===== src/rtl/bcd_pkg.sv =====
// Shared definitions for the BCD countdown timer.
//   BCD_W / BCD_MAX : width of one BCD digit and its largest legal value
//   bcd_t           : one packed BCD digit
//   tmr_state_t     : timer FSM states (IDLE, RUN, HOLD)
//   is_bcd()        : 1 when a nibble is a legal BCD digit (0..9)
package bcd_pkg;

  localparam int         BCD_W   = 4;
  localparam logic [3:0] BCD_MAX = 4'd9;

  typedef logic [BCD_W-1:0] bcd_t;

  typedef enum logic [1:0] {
    IDLE = 2'd0,
    RUN  = 2'd1,
    HOLD = 2'd2
  } tmr_state_t;

  function automatic logic is_bcd(bcd_t d);
    return (d <= BCD_MAX);
  endfunction

endpackage


===== src/rtl/bcd_digit_dec.sv =====
// Combinational single-digit BCD decrement stage.
//   d          : current digit (0..9)
//   borrow_in  : 1 = subtract one from this digit
//   d_next     : resulting digit
//   borrow_out : 1 when this digit wrapped 0 -> 9 and the next digit must be decremented
module bcd_digit_dec
  import bcd_pkg::*;
(
  input  logic [3:0] d,
  input  logic       borrow_in,
  output logic [3:0] d_next,
  output logic       borrow_out
);

  always_comb begin
    d_next     = d;
    borrow_out = 1'b0;
    if (borrow_in) begin
      if (d == 4'd0) begin
        d_next     = BCD_MAX;
        borrow_out = 1'b1;
      end else begin
        d_next = d - 4'd1;
      end
    end
  end

endmodule


===== src/rtl/bcd_down_timer.sv =====
// Multi-digit BCD countdown timer. Loads a packed BCD preset, then decrements
// once per prescaled tick until zero, pulsing done on arrival.
//   clk, reset : rising-edge clock, asynchronous active-high reset
//   load       : load load_val (highest priority; rejected if any digit > 9)
//   load_val   : packed BCD preset, digit 0 in bits [3:0]
//   start      : begin counting from IDLE (q != 0) or resume from HOLD
//   pause      : freeze counting while in RUN
//   q          : registered packed BCD count
//   running    : 1 while in RUN
//   zero       : q == 0
//   done       : one-cycle pulse in the cycle q first shows 0 after a run
//   load_err   : one-cycle pulse after a rejected load
//   state_dbg  : current FSM state encoding (IDLE=0, RUN=1, HOLD=2)
//
// Control inputs are level-sampled on every rising edge; there is no
// handshake, a command takes effect on the edge at which it is seen high.
module bcd_down_timer
  import bcd_pkg::*;
#(
  parameter int DIGITS   = 2,
  parameter int PRESCALE = 1
) (
  input  logic                clk,
  input  logic                reset,
  input  logic                load,
  input  logic [4*DIGITS-1:0] load_val,
  input  logic                start,
  input  logic                pause,
  output logic [4*DIGITS-1:0] q,
  output logic                running,
  output logic                zero,
  output logic                done,
  output logic                load_err,
  output logic [1:0]          state_dbg
);

  localparam int             QW      = 4 * DIGITS;
  localparam int             PW      = $clog2(PRESCALE) + 1;
  localparam logic [PW-1:0]  PS_LAST = PW'(PRESCALE - 1);

  tmr_state_t    state, state_next;
  logic [PW-1:0] presc, presc_next;
  logic [QW-1:0] q_next, q_dec;
  logic          done_next, load_err_next;
  logic          load_ok;
  logic          tick;
  logic [DIGITS:0] borrow;

  // Borrow chain LSD -> MSD; the LSD always receives a borrow so q_dec is q-1.
  // A borrow out of the MSD means q was already zero, which blocks any wrap.
  assign borrow[0] = 1'b1;

  for (genvar i = 0; i < DIGITS; i++) begin : g_dig
    bcd_digit_dec u_dec (
      .d          (q[i*4 +: 4]),
      .borrow_in  (borrow[i]),
      .d_next     (q_dec[i*4 +: 4]),
      .borrow_out (borrow[i+1])
    );
  end

  always_comb begin
    load_ok = 1'b1;
    for (int i = 0; i < DIGITS; i++) begin
      if (!is_bcd(load_val[i*4 +: 4])) load_ok = 1'b0;
    end
  end

  assign tick      = (presc == PS_LAST);
  assign zero      = (q == '0);
  assign running   = (state == RUN);
  assign state_dbg = state;

  always_comb begin
    state_next    = state;
    q_next        = q;
    presc_next    = presc;
    done_next     = 1'b0;
    load_err_next = 1'b0;

    if (load) begin
      // A rejected load still wins the edge: nothing else moves this cycle.
      if (load_ok) begin
        q_next     = load_val;
        presc_next = '0;
        state_next = IDLE;
      end else begin
        load_err_next = 1'b1;
      end
    end else begin
      case (state)
        IDLE: begin
          if (start && !zero) begin
            state_next = RUN;
            presc_next = '0;
          end
        end
        RUN: begin
          if (pause) begin
            state_next = HOLD;
          end else if (tick) begin
            presc_next = '0;
            if (!borrow[DIGITS]) begin
              q_next = q_dec;
              if (q_dec == '0) begin
                state_next = IDLE;
                done_next  = 1'b1;
              end
            end
          end else begin
            presc_next = presc + PW'(1);
          end
        end
        HOLD: begin
          // Prescaler is retained so a resumed run keeps its phase.
          if (start && !zero) state_next = RUN;
        end
        default: state_next = IDLE;
      endcase
    end
  end

  always_ff @(posedge clk or posedge reset) begin
    if (reset) begin
      state    <= IDLE;
      q        <= '0;
      presc    <= '0;
      done     <= 1'b0;
      load_err <= 1'b0;
    end else begin
      state    <= state_next;
      q        <= q_next;
      presc    <= presc_next;
      done     <= done_next;
      load_err <= load_err_next;
    end
  end

endmodule


===== config.mk =====
export PLATFORM = ihp-sg13g2
export DESIGN_NAME = bcd_down_timer
export DESIGN_NICKNAME = d
export VERILOG_FILES = /design/src/rtl/bcd_pkg.sv /design/src/rtl/bcd_digit_dec.sv /design/src/rtl/bcd_down_timer.sv
export SDC_FILE = /design/constraint.sdc
export NUM_CORES = 1
export LEC_CHECK = 0
export BUFFER_PORTS_ARGS = -buffer_cell sg13g2_buf_1
export CAP_MARGIN = 20
export CORE_AREA = 20 20 83 86
export CTS_CLUSTER_SIZE = 4
export DETAILED_ROUTE_END_ITERATION = 10
export DIE_AREA = 0 0 103 106
export GPL_TIMING_DRIVEN = 1
export HOLD_SLACK_MARGIN = 0.15
export PLACE_DENSITY = 0.57
export SLEW_MARGIN = 20
export SYNTH_ARGS = -nofsm -noshare
export SYNTH_HDL_FRONTEND = slang
export SYNTH_SLANG_ARGS = --single-unit

===== constraint.sdc =====
create_clock -name clk -period 1.4 [get_ports clk]
set_input_delay 0.28 -clock clk [delete_from_list [all_inputs] [get_ports clk]]
set_output_delay 0.28 -clock clk [all_outputs]
set_load 0.02 [all_outputs]

Word level (Yosys, flattened, before mapping):

Index checks and enable logic that the tools add are counted.

* memories: 0
* memory bits (writable): 0
* logic and storage cells: 71
* register bits after elaboration: 13
* bits in read-only memories: 0
* output and inout bits: 14
* bits in latches: 0

* muxes and demuxes: 36
* shift operators: 0
* reductions and logical operators: 13
* order comparisons: 2
* multipliers: 0
* div/mod/pow operators: 0
* $add $sub $neg: 3
* bitwise gates (word level): 0
* equality and inequality tests: 12

Operator list (number)
* $mux W8: 6
* $mux W1: 18
* $logic_not A8 Y1: 2
* $mux W2: 7
* $mux W4: 3
* $reduce_and A5 Y1: 2
* $le A4 B4 Y1 const B: 2
* $logic_not A4 Y1: 2
* $ne A4 B4 Y1 const B: 2
* $sub A4 B1 Y4 const B: 2
* $ne A2 B2 Y1 const B: 3
* $ne A3 B3 Y1 const B: 2
* $ne A4 B3 Y1 const B: 1
* $pmux W2 S2: 1
* $reduce_and A4 Y1: 1
* $ne A3 B1 Y1 const B: 1
* $reduce_bool A3 Y1: 1
* $eq A2 B1 Y1 const B: 1
* $eq A2 B2 Y1 const B: 1
* $logic_not A2 Y1: 1
* $ne A2 B1 Y1 const B: 1
* $pmux W1 S2: 1
* $reduce_bool A2 Y1: 1
* $reduce_or A2 Y1: 1
* 3 further kinds: 3

Logic depth before layout (Yosys ltp):

Gate-level depths: netlist of the first run.

* word-level depth: 10
* mapped depth: 6
* gate-level depth less buffers: 5

Cells and area by module:

From an unflattened synthesis of the first run, not the netlist that was laid out.

* cell total of the unflattened synthesis: 85
* area, all modules: 1444.2 µm²

Modules (own cells, without submodules)
* bcd_down_timer: area each 1179.3 µm², times used 1, cells an instance 63
* bcd_digit_dec: area each 132.5 µm², times used 2, cells an instance 11

Worst setup path before layout of the first run:

Ideal clock, no wire load.

* path type: register -> register
* start: reg q[1]
* end: reg q[4]
* path buffers: 0
* arrival: 1.054 ns
* setup time: 0.118 ns
* setup slack: 0.228 ns
* cell stages (with the launch flop): 6
* path through: dfrbpq_1 > nor4_2 > nand3_1 > a21oi_2 > o21ai_1 > nor2b_1

* longest elaborated chain between the ends: 8

RTL lines
* from (decl): line bcd_down_timer.sv:29 `output logic [4*DIGITS-1:0] q,`
* from (signal assigned): line bcd_down_timer.sv:132 `q <= q_next;`
* $logic_not A4 Y1 *: line bcd_digit_dec.sv:19 `if (d == 4'd0) begin`
* $mux W1 *: line bcd_digit_dec.sv:19
* $mux W4: line bcd_digit_dec.sv:18 `if (borrow_in) begin`
* $mux W8: line bcd_down_timer.sv:103 `if (!borrow[DIGITS]) begin`
* $mux W8: line bcd_down_timer.sv:101 `end else if (tick) begin`
* $mux W8: line bcd_down_timer.sv:99 `if (pause) begin`
* $mux W8: line bcd_down_timer.sv:91 `case (state)`
* $mux W8: line bcd_down_timer.sv:81 `if (load) begin`

Mark *: on every way between the ends. The rest lies on a longest branch, timed or not. The select of a mux whose other input is x is not followed.
A chain may end at the register's enable or synchronous reset.

Worst setup path after layout of the first run:

* start: reg q[1]
* end: out zero

* longest elaborated chain between the ends: 1

RTL lines
* $logic_not A8 Y1: line bcd_down_timer.sv:70 `assign zero = (q == '0);`
* to (decl): line bcd_down_timer.sv:31 `output logic zero,`

No other way between the ends.

==> impl_metrics.json, run 1 <==
{
  "outcome": "finished, final reports clean",
  "cp_max_fo": 7,
  "cts_tree": "built",
  "final_util": 0.410,
  "synth_top_area_frac": 0.462,
  "dp_slack_ns": 0.171,
  "grt_antenna_before_repair": 0,
  "io_pins": 27,
  "synth_area_per_cell_um2": 14.3,
  "yosys-top-cells-area": "dfrbpq_1 46%, o21ai_1 11%, nor2_1 6.8%, a22oi_1 6.0%, a21oi_1 5.0%",
  "fin_crit_sh": 0.915,
  "cts_setup_buffers": 0,
  "cts_hold_buf": 0,
  "htreeDepth": 1,
  "leakage_nw": 141,
  "synthMuxAreaShare": 0,
  "grt_pass1_wl_mm": 4.73,
  "ys_warn_count": 1,
  "required_ns": 1.12,
  "cpPeakStageDelay_ns": 0.25,
  "final_area_mm2": 0.00155,
  "grt_max_degree": 9,
  "yosysTopAreaCell": "dfrbpq_1",
  "cts_buffer_depth": 2,
  "rsz0062_at_grt": "false",
  "core_mm2": 0.00377,
  "totalWireLength_mm": 2.88,
  "dp_hpwl_mm": 2.37,
  "setup_slack_ns": 0.120,
  "io_buffers": 26,
  "irDropWorstVdd_v": 0.00651,
  "synth_nets": 102,
  "gp_congestion": 0.514,
  "overflow": 0,
  "power_density_mw_per_mm2": 656,
  "dr_wl_metal4_um": 84,
  "worst-r2r-cell-count": 5,
  "syn2layout_area_growth_pct": 21.5,
  "instances_no_fill": 126,
  "clock_skew_ns": 0.00111,
  "numCtsBuffers": 3,
  "slew_headroom": 0.913,
  "final.setup.tns_ns": 0,
  "crit_chain": "nor4_2 -> nand3_1 -> inv_1 -> buf_1",
  "synth_comb_area_leader": "compound AO/OA/AOI/OAI gates",
  "cp-end-kind": "output pin",
  "root_buffer": "buf_2",
  "syn-cell-area_mm2": 0.00127,
  "synth-compound-area-share": 0.255,
  "r2r-end": "q[4]$_DFFE_PP0P_",
  "drc": 0,
  "detail_route.vias_per_cell": 5.79,
  "timing.final.max_slew_violations": 0,
  "post-place-cells": 120,
  "avgRoutedWirePerCell_um": 22.8,
  "nWellTaps": 0,
  "placed_cell_area_mm2": 0.00150,
  "antenna_cells": 0,
  "insertion_delay_ns": 0.16,
  "cts.repair.resized": 0,
  "die_w_um": 103,
  "finalHoldViolCount": 0,
  "cts.sinks": 12,
  "die-area_mm2": 0.0109,
  "crit_end": "zero",
  "nets": 141,
  "ys_seq_elements": 12,
  "rows": 16,
  "drive_above_1_share": 0.0397,
  "period_needed_ns": 1.28,
  "drv_fanout": 0,
  "r2r_setup_slack_ns": 0.23,
  "seq_area_frac_synth": 0.462,
  "startpoint_type": "flop",
  "wl_metal2_mm": 1.46,
  "cp.arrival_ns": 1.00,
  "grt_usage": 0.0404,
  "die_h_um": 106,
  "finalPower_mw": 1.02,
  "vias": 730,
  "initial_core_util": 0.338,
  "crit_slowest_cell": "dfrbpq_1",
  "synth-simple-area-share": 0.242,
  "clkSlewWorstSetupHoldPaths_ns": 0.07,
  "finalSetupViolCount": 0,
  "fmax_mhz": 781,
  "startpoint": "q[1]$_DFFE_PP0P_",
  "holdWs_ns": 0.306,
  "holdCritPathClass": "in -> reg",
  "drv_cap": 0,
  "drt_iter0_drc": 77,
  "critical_path_class": "reg -> out",
  "synth_xor_area_frac": 0,
  "drt_pre_antenna_iters": 4,
  "r2r-start": "q[1]$_DFFE_PP0P_",
  "syn_inst": 89,
  "wl_metal3_mm": 1.33,
  "grt_pass1_vias": 782,
  "drtAntennaViolNets": 0,
  "worst_pin_slew_ns": 0.218,
  "synth_cell_type_count": 18
}
synthesized netlist by cell type:
library cell	count
o21ai_1	16
dfrbpq_1	12
nor2_1	12
a21oi_1	7
a22oi_1	7
inv_1	7
nor2b_1	7
nand2_1	6
a21o_1	2
and2_1	2
buf_1	2
nand4_1	2
nor4_1	2
a21oi_2	1
and3_1	1
nand3_1	1
nor3_1	1
nor4_2	1
registers in the layout, summed over array words and instances, names as in the netlist:
| name | cells |
|---|---|
| done | 1 |
| load_err | 1 |
| q | 8 |
| state_dbg | 2 |
power breakdown:
group	switching, mW	total [mW]	internal, mW
Combinational	0.182	0.290	0.108
Sequential	0.0542	0.615	0.561
Clock	0.0663	0.109	0.0429
final cells by class:
cell class,count,area (um^2)
fill,259,2230
multi-input combinational,68,633
sequential,12,588
timing repair buffer,36,261
inverter,7,38.1
clock buffer,3,27.2
critical path, delay by kind of cell (launching register included):
kind	cells	cell delay (ns)
DFF	1	0.25
and+or+nand+nor	2	0.40
buffers and inverters	2	0.19
cells by family after synthesis:
logic type             count (synthesis)
DFF                                   12
AOI/OAI and AO/OA                     33
and+or+nand+nor                       35
buffers and inverters                  9
worst min path at each step:
stage                     slack (ns)                  endpoint  cells past startpoint                startpoint
after floorplan                 0.34  state_dbg[1]$_DFFE_PP0P_                      2  state_dbg[1]$_DFFE_PP0P_
after global placement          0.30  state_dbg[1]$_DFFE_PP0P_                      2  state_dbg[1]$_DFFE_PP0P_
after detailed placement        0.30          q[5]$_DFFE_PP0P_                      2          q[5]$_DFFE_PP0P_
after CTS                       0.30          q[7]$_DFFE_PP0P_                      2               load_val[7]
after global routing            0.30          q[7]$_DFFE_PP0P_                      2               load_val[7]
final                           0.31          q[7]$_DFFE_PP0P_                      2               load_val[7]
cell usage in the layout (no fill, tap or decap), drive strengths merged:
master	instances
nand3	1
nor4	3
a22oi	7
nor2b	7
buf	39
nand4	2
inv	7
dfrbpq	12
nor3	1
a21oi	8
nor2	12
and2	2
a21o	2
and3	1
o21ai	16
nand2	6
routing by layer:
layer,global-route usage,vias to the layer above,part of all wire
Metal5,0,-,0
Metal4,0.00184,0,0.029
Metal3,0.0658,9,0.46
Metal2,0.0989,319,0.51
Metal1,-,402,-
No activity file was read; power rests on OpenSTA's default activity.
==> run 2, diff against run 1 <==
--- a/config.mk
+++ b/config.mk
@@ -14,6 +14,7 @@
 export GPL_TIMING_DRIVEN = 1
 export HOLD_SLACK_MARGIN = 0.15
 export PLACE_DENSITY = 0.57
+export REMOVE_ABC_BUFFERS = 1
 export SLEW_MARGIN = 20
 export SYNTH_ARGS = -nofsm -noshare
 export SYNTH_HDL_FRONTEND = slang
==> impl_metrics.json, run 2 (synthesized netlist as in run 1, its figures left out) <==
{
  "clock_skew_ns": 0.00641,
  "drt_iter0_drc": 79,
  "nWellTaps": 0,
  "r2r-end": "q[2]$_DFFE_PP0P_",
  "required_ns": 1.12,
  "drive_above_1_share": 0.0488,
  "fmax_mhz": 821,
  "wl_metal2_mm": 1.47,
  "grt_pass1_vias": 753,
  "grt_usage": 0.0405,
  "slew_headroom": 0.923,
  "leakage_nw": 144,
  "startpoint": "q[2]$_DFFE_PP0P_",
  "overflow": 0,
  "period_needed_ns": 1.22,
  "r2r_setup_slack_ns": 0.29,
  "root_buffer": "buf_2",
  "finalSetupViolCount": 0,
  "wl_metal3_mm": 1.38,
  "post-place-cells": 118,
  "drc": 0,
  "syn2layout_area_growth_pct": 19.9,
  "outcome": "finished, final reports clean",
  "htreeDepth": 1,
  "holdCritPathClass": "in -> reg",
  "avgRoutedWirePerCell_um": 23.9,
  "final_common_cell": "buf_1",
  "cts_buffer_depth": 2,
  "rsz0062_at_grt": "false",
  "numCtsBuffers": 3,
  "instances_no_fill": 123,
  "die_w_um": 103,
  "cp_max_fo": 5,
  "grt_max_degree": 9,
  "seq_area_um2": 588,
  "crit_end": "zero",
  "finalHoldViolCount": 0,
  "cp.arrival_ns": 0.94,
  "power_density_mw_per_mm2": 670,
  "startpoint_type": "flop",
  "drt_pre_antenna_iters": 4,
  "drv_cap": 0,
  "totalWireLength_mm": 2.94,
  "clkSlewWorstSetupHoldPaths_ns": 0.07,
  "die-area_mm2": 0.0109,
  "core_mm2": 0.00377,
  "drtAntennaViolNets": 0,
  "fin_crit_sh": 0.870,
  "gp_congestion": 0.497,
  "detail_route.vias_per_cell": 6.11,
  "grt_antenna_before_repair": 0,
  "die_h_um": 106,
  "io_pins": 27,
  "irDropWorstVdd_v": 0.00268,
  "cp-end-kind": "output pin",
  "vias": 752,
  "multi_input_area_um2": 633,
  "largest_reg_flops": 8,
  "antenna_cells": 0,
  "n_fill_cell": 251,
  "timing.final.max_slew_violations": 0,
  "worst-r2r-cell-count": 5,
  "r2r-start": "q[2]$_DFFE_PP0P_",
  "cts.sinks": 12,
  "cts_tree": "built",
  "initial_core_util": 0.338,
  "dp_hpwl_mm": 2.45,
  "mostFrequentLayoutCells": "32 x buf_1, 16 x o21ai_1, 12 x nor2_1, 12 x dfrbpq_1",
  "io_buffers": 26,
  "worst_pin_slew_ns": 0.193,
  "rows": 16,
  "grt_pass1_wl_mm": 4.80,
  "cts.repair.resized": 0,
  "critical_path_class": "reg -> out",
  "insertion_delay_ns": 0.17,
  "largest_register": "q",
  "final.setup.tns_ns": 0,
  "dr_wl_metal4_um": 89,
  "drv_fanout": 0,
  "nets": 138
}
==> run 2: cell count changes in the layout (fill, tap and decap cells not counted), sizes merged <==
cell  previous run  this run
buf             39        36
==> run 2: per-layer routing <==
metal   vias to the layer above  global-route usage  part of all wire
Metal5                        -                   0                 0
Metal4                        0            0.000920             0.030
Metal3                       22              0.0635              0.47
Metal2                      335               0.103              0.50
Metal1                      395                   -                 -
==> run 2: metrics by stage <==
| step | hold slack [ns] | instance area, um^2 | total power, mW | setup WS, ns | util |
|---|---|---|---|---|---|
| 5_1_grt | 0.293 | 1530 | 1.09 | 0.0893 | 0.405 |
| 3_3_place_gp | 0.296 | 1490 | 0.912 | 0.197 | 0.394 |
| 4_1_cts | 0.281 | 1510 | 1.02 | 0.0205 | 0.401 |
| 6_report | 0.287 | 1530 | 1.02 | 0.182 | 0.405 |
| 2_1_floorplan | 0.337 | 1260 | 0.805 | 0.228 | - |
| 3_5_place_dp | 0.305 | 1490 | 0.915 | 0.165 | 0.394 |
==> run 2: layout make-up <==
type / count / share of cell area
Clock buffer: 3 / 0.0178
Inverter: 7 / 0.0249
Multi-Input combinational cell: 68 / 0.414
Sequential cell: 12 / 0.385
Timing Repair Buffer: 33 / 0.158
==> run 2: critical path, cell delays in order (launching register included) <==
cell,delay (ns)
dfrbpq_1,0.23
nor4_2,0.18
nand3_1,0.18
inv_1,0.06
buf_1,0.12
==> run 2: what timing repair did <==
| action | CTS | global route |
|---|---|---|
| setup endpoints to repair | 0 | 1 |
| hold buffers | 0 | 0 |
| setup buffers | 0 | 2 |
| endpoints found under the hold margin | 0 | 0 |
==> run 2: how the worst min path moves through the flow <==
| stage | slack (ns) | endpoint | depth (start not counted) | startpoint |
|---|---|---|---|---|
| 4_1_cts | 0.28 | state_dbg[0]$_DFFE_PP0P_ | 3 | start |
| 3_5_place_dp | 0.30 | state_dbg[1]$_DFFE_PP0P_ | 2 | state_dbg[1]$_DFFE_PP0P_ |
| 5_1_grt | 0.29 | state_dbg[0]$_DFFE_PP0P_ | 3 | start |
| 6_report | 0.29 | state_dbg[0]$_DFFE_PP0P_ | 3 | start |
| 3_3_place_gp | 0.30 | state_dbg[1]$_DFFE_PP0P_ | 2 | state_dbg[1]$_DFFE_PP0P_ |
| 2_1_floorplan | 0.34 | state_dbg[1]$_DFFE_PP0P_ | 2 | state_dbg[1]$_DFFE_PP0P_ |
==> run 2: power by group <==
group / total, mW / switching (mW) / internal (mW)
clock: 0.111 / 0.0682 / 0.0430
combinational: 0.296 / 0.186 / 0.110
sequential: 0.616 / 0.0553 / 0.561
total: 1.02 / 0.309 / 0.714
==> run 3, diff against run 2 <==
--- a/config.mk
+++ b/config.mk
@@ -7,13 +7,12 @@
 export LEC_CHECK = 0
 export BUFFER_PORTS_ARGS = -buffer_cell sg13g2_buf_1
 export CAP_MARGIN = 20
-export CORE_AREA = 20 20 83 86
+export CORE_AREA = 22 22 85 88
 export CTS_CLUSTER_SIZE = 4
 export DETAILED_ROUTE_END_ITERATION = 10
-export DIE_AREA = 0 0 103 106
+export DIE_AREA = 0 0 107 110
 export GPL_TIMING_DRIVEN = 1
 export HOLD_SLACK_MARGIN = 0.15
-export PLACE_DENSITY = 0.57
 export REMOVE_ABC_BUFFERS = 1
 export SLEW_MARGIN = 20
 export SYNTH_ARGS = -nofsm -noshare
==> constraint.sdc (replaced) <==
create_clock -name clk -period 1.05 [get_ports clk]
set_input_delay 0.21 -clock clk [delete_from_list [all_inputs] [get_ports clk]]
set_output_delay 0.21 -clock clk [all_outputs]
set_load 0.02 [all_outputs]
==> impl_metrics.json, run 3 (synthesized netlist as in run 1, its figures left out) <==
{
  "r2r_setup_slack_ns": 0.02,
  "avgRoutedWirePerCell_um": 23.8,
  "drtAntennaViolNets": 0,
  "violations": "negative setup slack",
  "grt_usage": 0.0406,
  "final_util": 0.417,
  "grt_pass1_wl_mm": 5.14,
  "final.setup.tns_ns": -0.0546,
  "leakage_nw": 151,
  "crit_slowest_cell": "dfrbpq_2",
  "critPathBufInv": 3,
  "antenna_cells": 0,
  "fin_crit_sh": 1.05,
  "required_ns": 0.84,
  "root_buffer": "buf_2",
  "cp_max_fo": 2,
  "drive_above_1_share": 0.131,
  "io_pins": 27,
  "setup_slack_ns": -0.0546,
  "fmax_mhz": 905,
  "nWellTaps": 0,
  "die_w_um": 107,
  "worst_pin_slew_ns": 0.188,
  "die_h_um": 110,
  "nets": 152,
  "insertion_delay_ns": 0.17,
  "drv_cap": 0,
  "slew_headroom": 0.925,
  "die-area_mm2": 0.0118,
  "drt_pre_antenna_iters": 4,
  "cts_tree": "built",
  "timing.final.max_slew_violations": 0,
  "gp_congestion": 0.491,
  "drv_fanout": 0,
  "finalHoldViolCount": 0,
  "multi_input_area_um2": 646,
  "cpPeakStageDelay_ns": 0.20,
  "crit_chain": "nor4_2 -> nand3_1 -> buf_2 -> inv_2 -> buf_8",
  "startpoint_type": "flop",
  "largest_reg_flops": 8,
  "vias": 792,
  "detail_route.vias_per_cell": 5.78,
  "final_common_cell": "buf_1",
  "htreeDepth": 1,
  "seq_area_um2": 593,
  "finalSetupViolCount": 1,
  "io_buffers": 26,
  "critical_path_class": "reg -> out",
  "path_delay_family": "simple AND/OR/NAND/NOR gates",
  "numCtsBuffers": 3,
  "clock_skew_ns": 0.00567,
  "power_density_mw_per_mm2": 849,
  "post-place-cells": 131,
  "final_area_mm2": 0.00169,
  "rows": 17,
  "period_needed_ns": 1.10,
  "use_metal3": 0.0545,
  "drc": 0,
  "initial_core_util": 0.315,
  "drt_iter0_drc": 69,
  "cts.sinks": 12,
  "cp.arrival_ns": 0.89,
  "cp-end-kind": "output pin",
  "syn2layout_area_growth_pct": 32.3,
  "overflow": 0,
  "placed_cell_area_mm2": 0.00158,
  "clkSlewWorstSetupHoldPaths_ns": 0.07,
  "use_metal4": 0,
  "grt_max_degree": 9,
  "mostFrequentLayoutCells": "42 x buf_1, 16 x o21ai_1, 12 x nor2_1, 9 x dfrbpq_1",
  "grt_pass1_vias": 791,
  "top_usage_layer": "Metal2",
  "gr-usage-metal2": 0.115,
  "rsz0062_at_grt": "true",
  "outcome": "complete, but fails checks",
  "holdCritPathClass": "in -> reg",
  "instances_no_fill": 137,
  "irDropWorstVdd_v": 0.00827,
  "core_mm2": 0.00404,
  "grt_antenna_before_repair": 0,
  "dp_hpwl_mm": 2.74,
  "n_fill_cell": 275,
  "totalWireLength_mm": 3.26,
  "largest_register": "q",
  "cts_buffer_depth": 2
}
## run 3: cell count changes in the layout (fill, tap and decap cells not counted), sizes merged
cell,change
buf,+14
## run 3: layout make-up
class	count	area share
Multi-Input combinational cell	68	0.383
Sequential cell	12	0.352
Timing Repair Buffer	47	0.225
Inverter	7	0.0237
Clock buffer	3	0.0161
## run 3: what timing repair did
| item | 4_1_cts | 5_1_grt |
|---|---|---|
| resized for setup | 5 | 8 |
| endpoints found under the setup margin | 2 | 10 |
| setup buffers | 4 | 3 |
| hold buffers | 0 | 0 |
| cloned | 0 | 0 |
| pin swaps | 3 | 9 |
## run 3: through the flow
step	total power, mW	hold WS (ns)	setup slack, ns
final	1.43	0.235	-0.0546
after global routing	1.52	0.250	-0.121
after CTS	1.43	0.221	-0.0665
after detailed placement	1.27	0.316	-0.00935
after global placement	1.26	0.298	0.0249
after floorplan	1.07	0.291	-0.122
## run 3: per-layer routing
metal / routed length (um) / vias up
Metal1: - / 422
Metal2: 1810 / 346
Metal4: 128 / 0
Metal5: 0 / -
Metal3: 1320 / 24
## run 3: power by group
| part | internal, mW | switching, mW |
|---|---|---|
| sequential | 0.755 | 0.0457 |
| clock | 0.0572 | 0.0885 |
| combinational | 0.182 | 0.302 |
| total | 0.995 | 0.436 |
## run 3: worst paths after layout
path                                  start                  endpoint  depth (start not counted)
hold / removal                        start  state_dbg[0]$_DFFE_PP0P_                          3
min in group asynchronous             reset          q[1]$_DFFE_PP0P_                          2
hold reg to reg            q[5]$_DFFE_PP0P_          q[5]$_DFFE_PP0P_                          2
max in group asynchronous             reset        load_err$_DFF_PP0_                          3
setup reg to reg           q[2]$_DFFE_PP0P_          q[1]$_DFFE_PP0P_                          6
setup / recovery           q[2]$_DFFE_PP0P_                      zero                          5
## run 3: worst reg2reg max path, stage delays in order, from the launching register on
cell and delay (ns):
dfrbpq_2 0.20, nor4_2 0.17, nand3_1 0.13, buf_1 0.10
a21oi_2 0.15, buf_2 0.13, o21ai_1 0.05
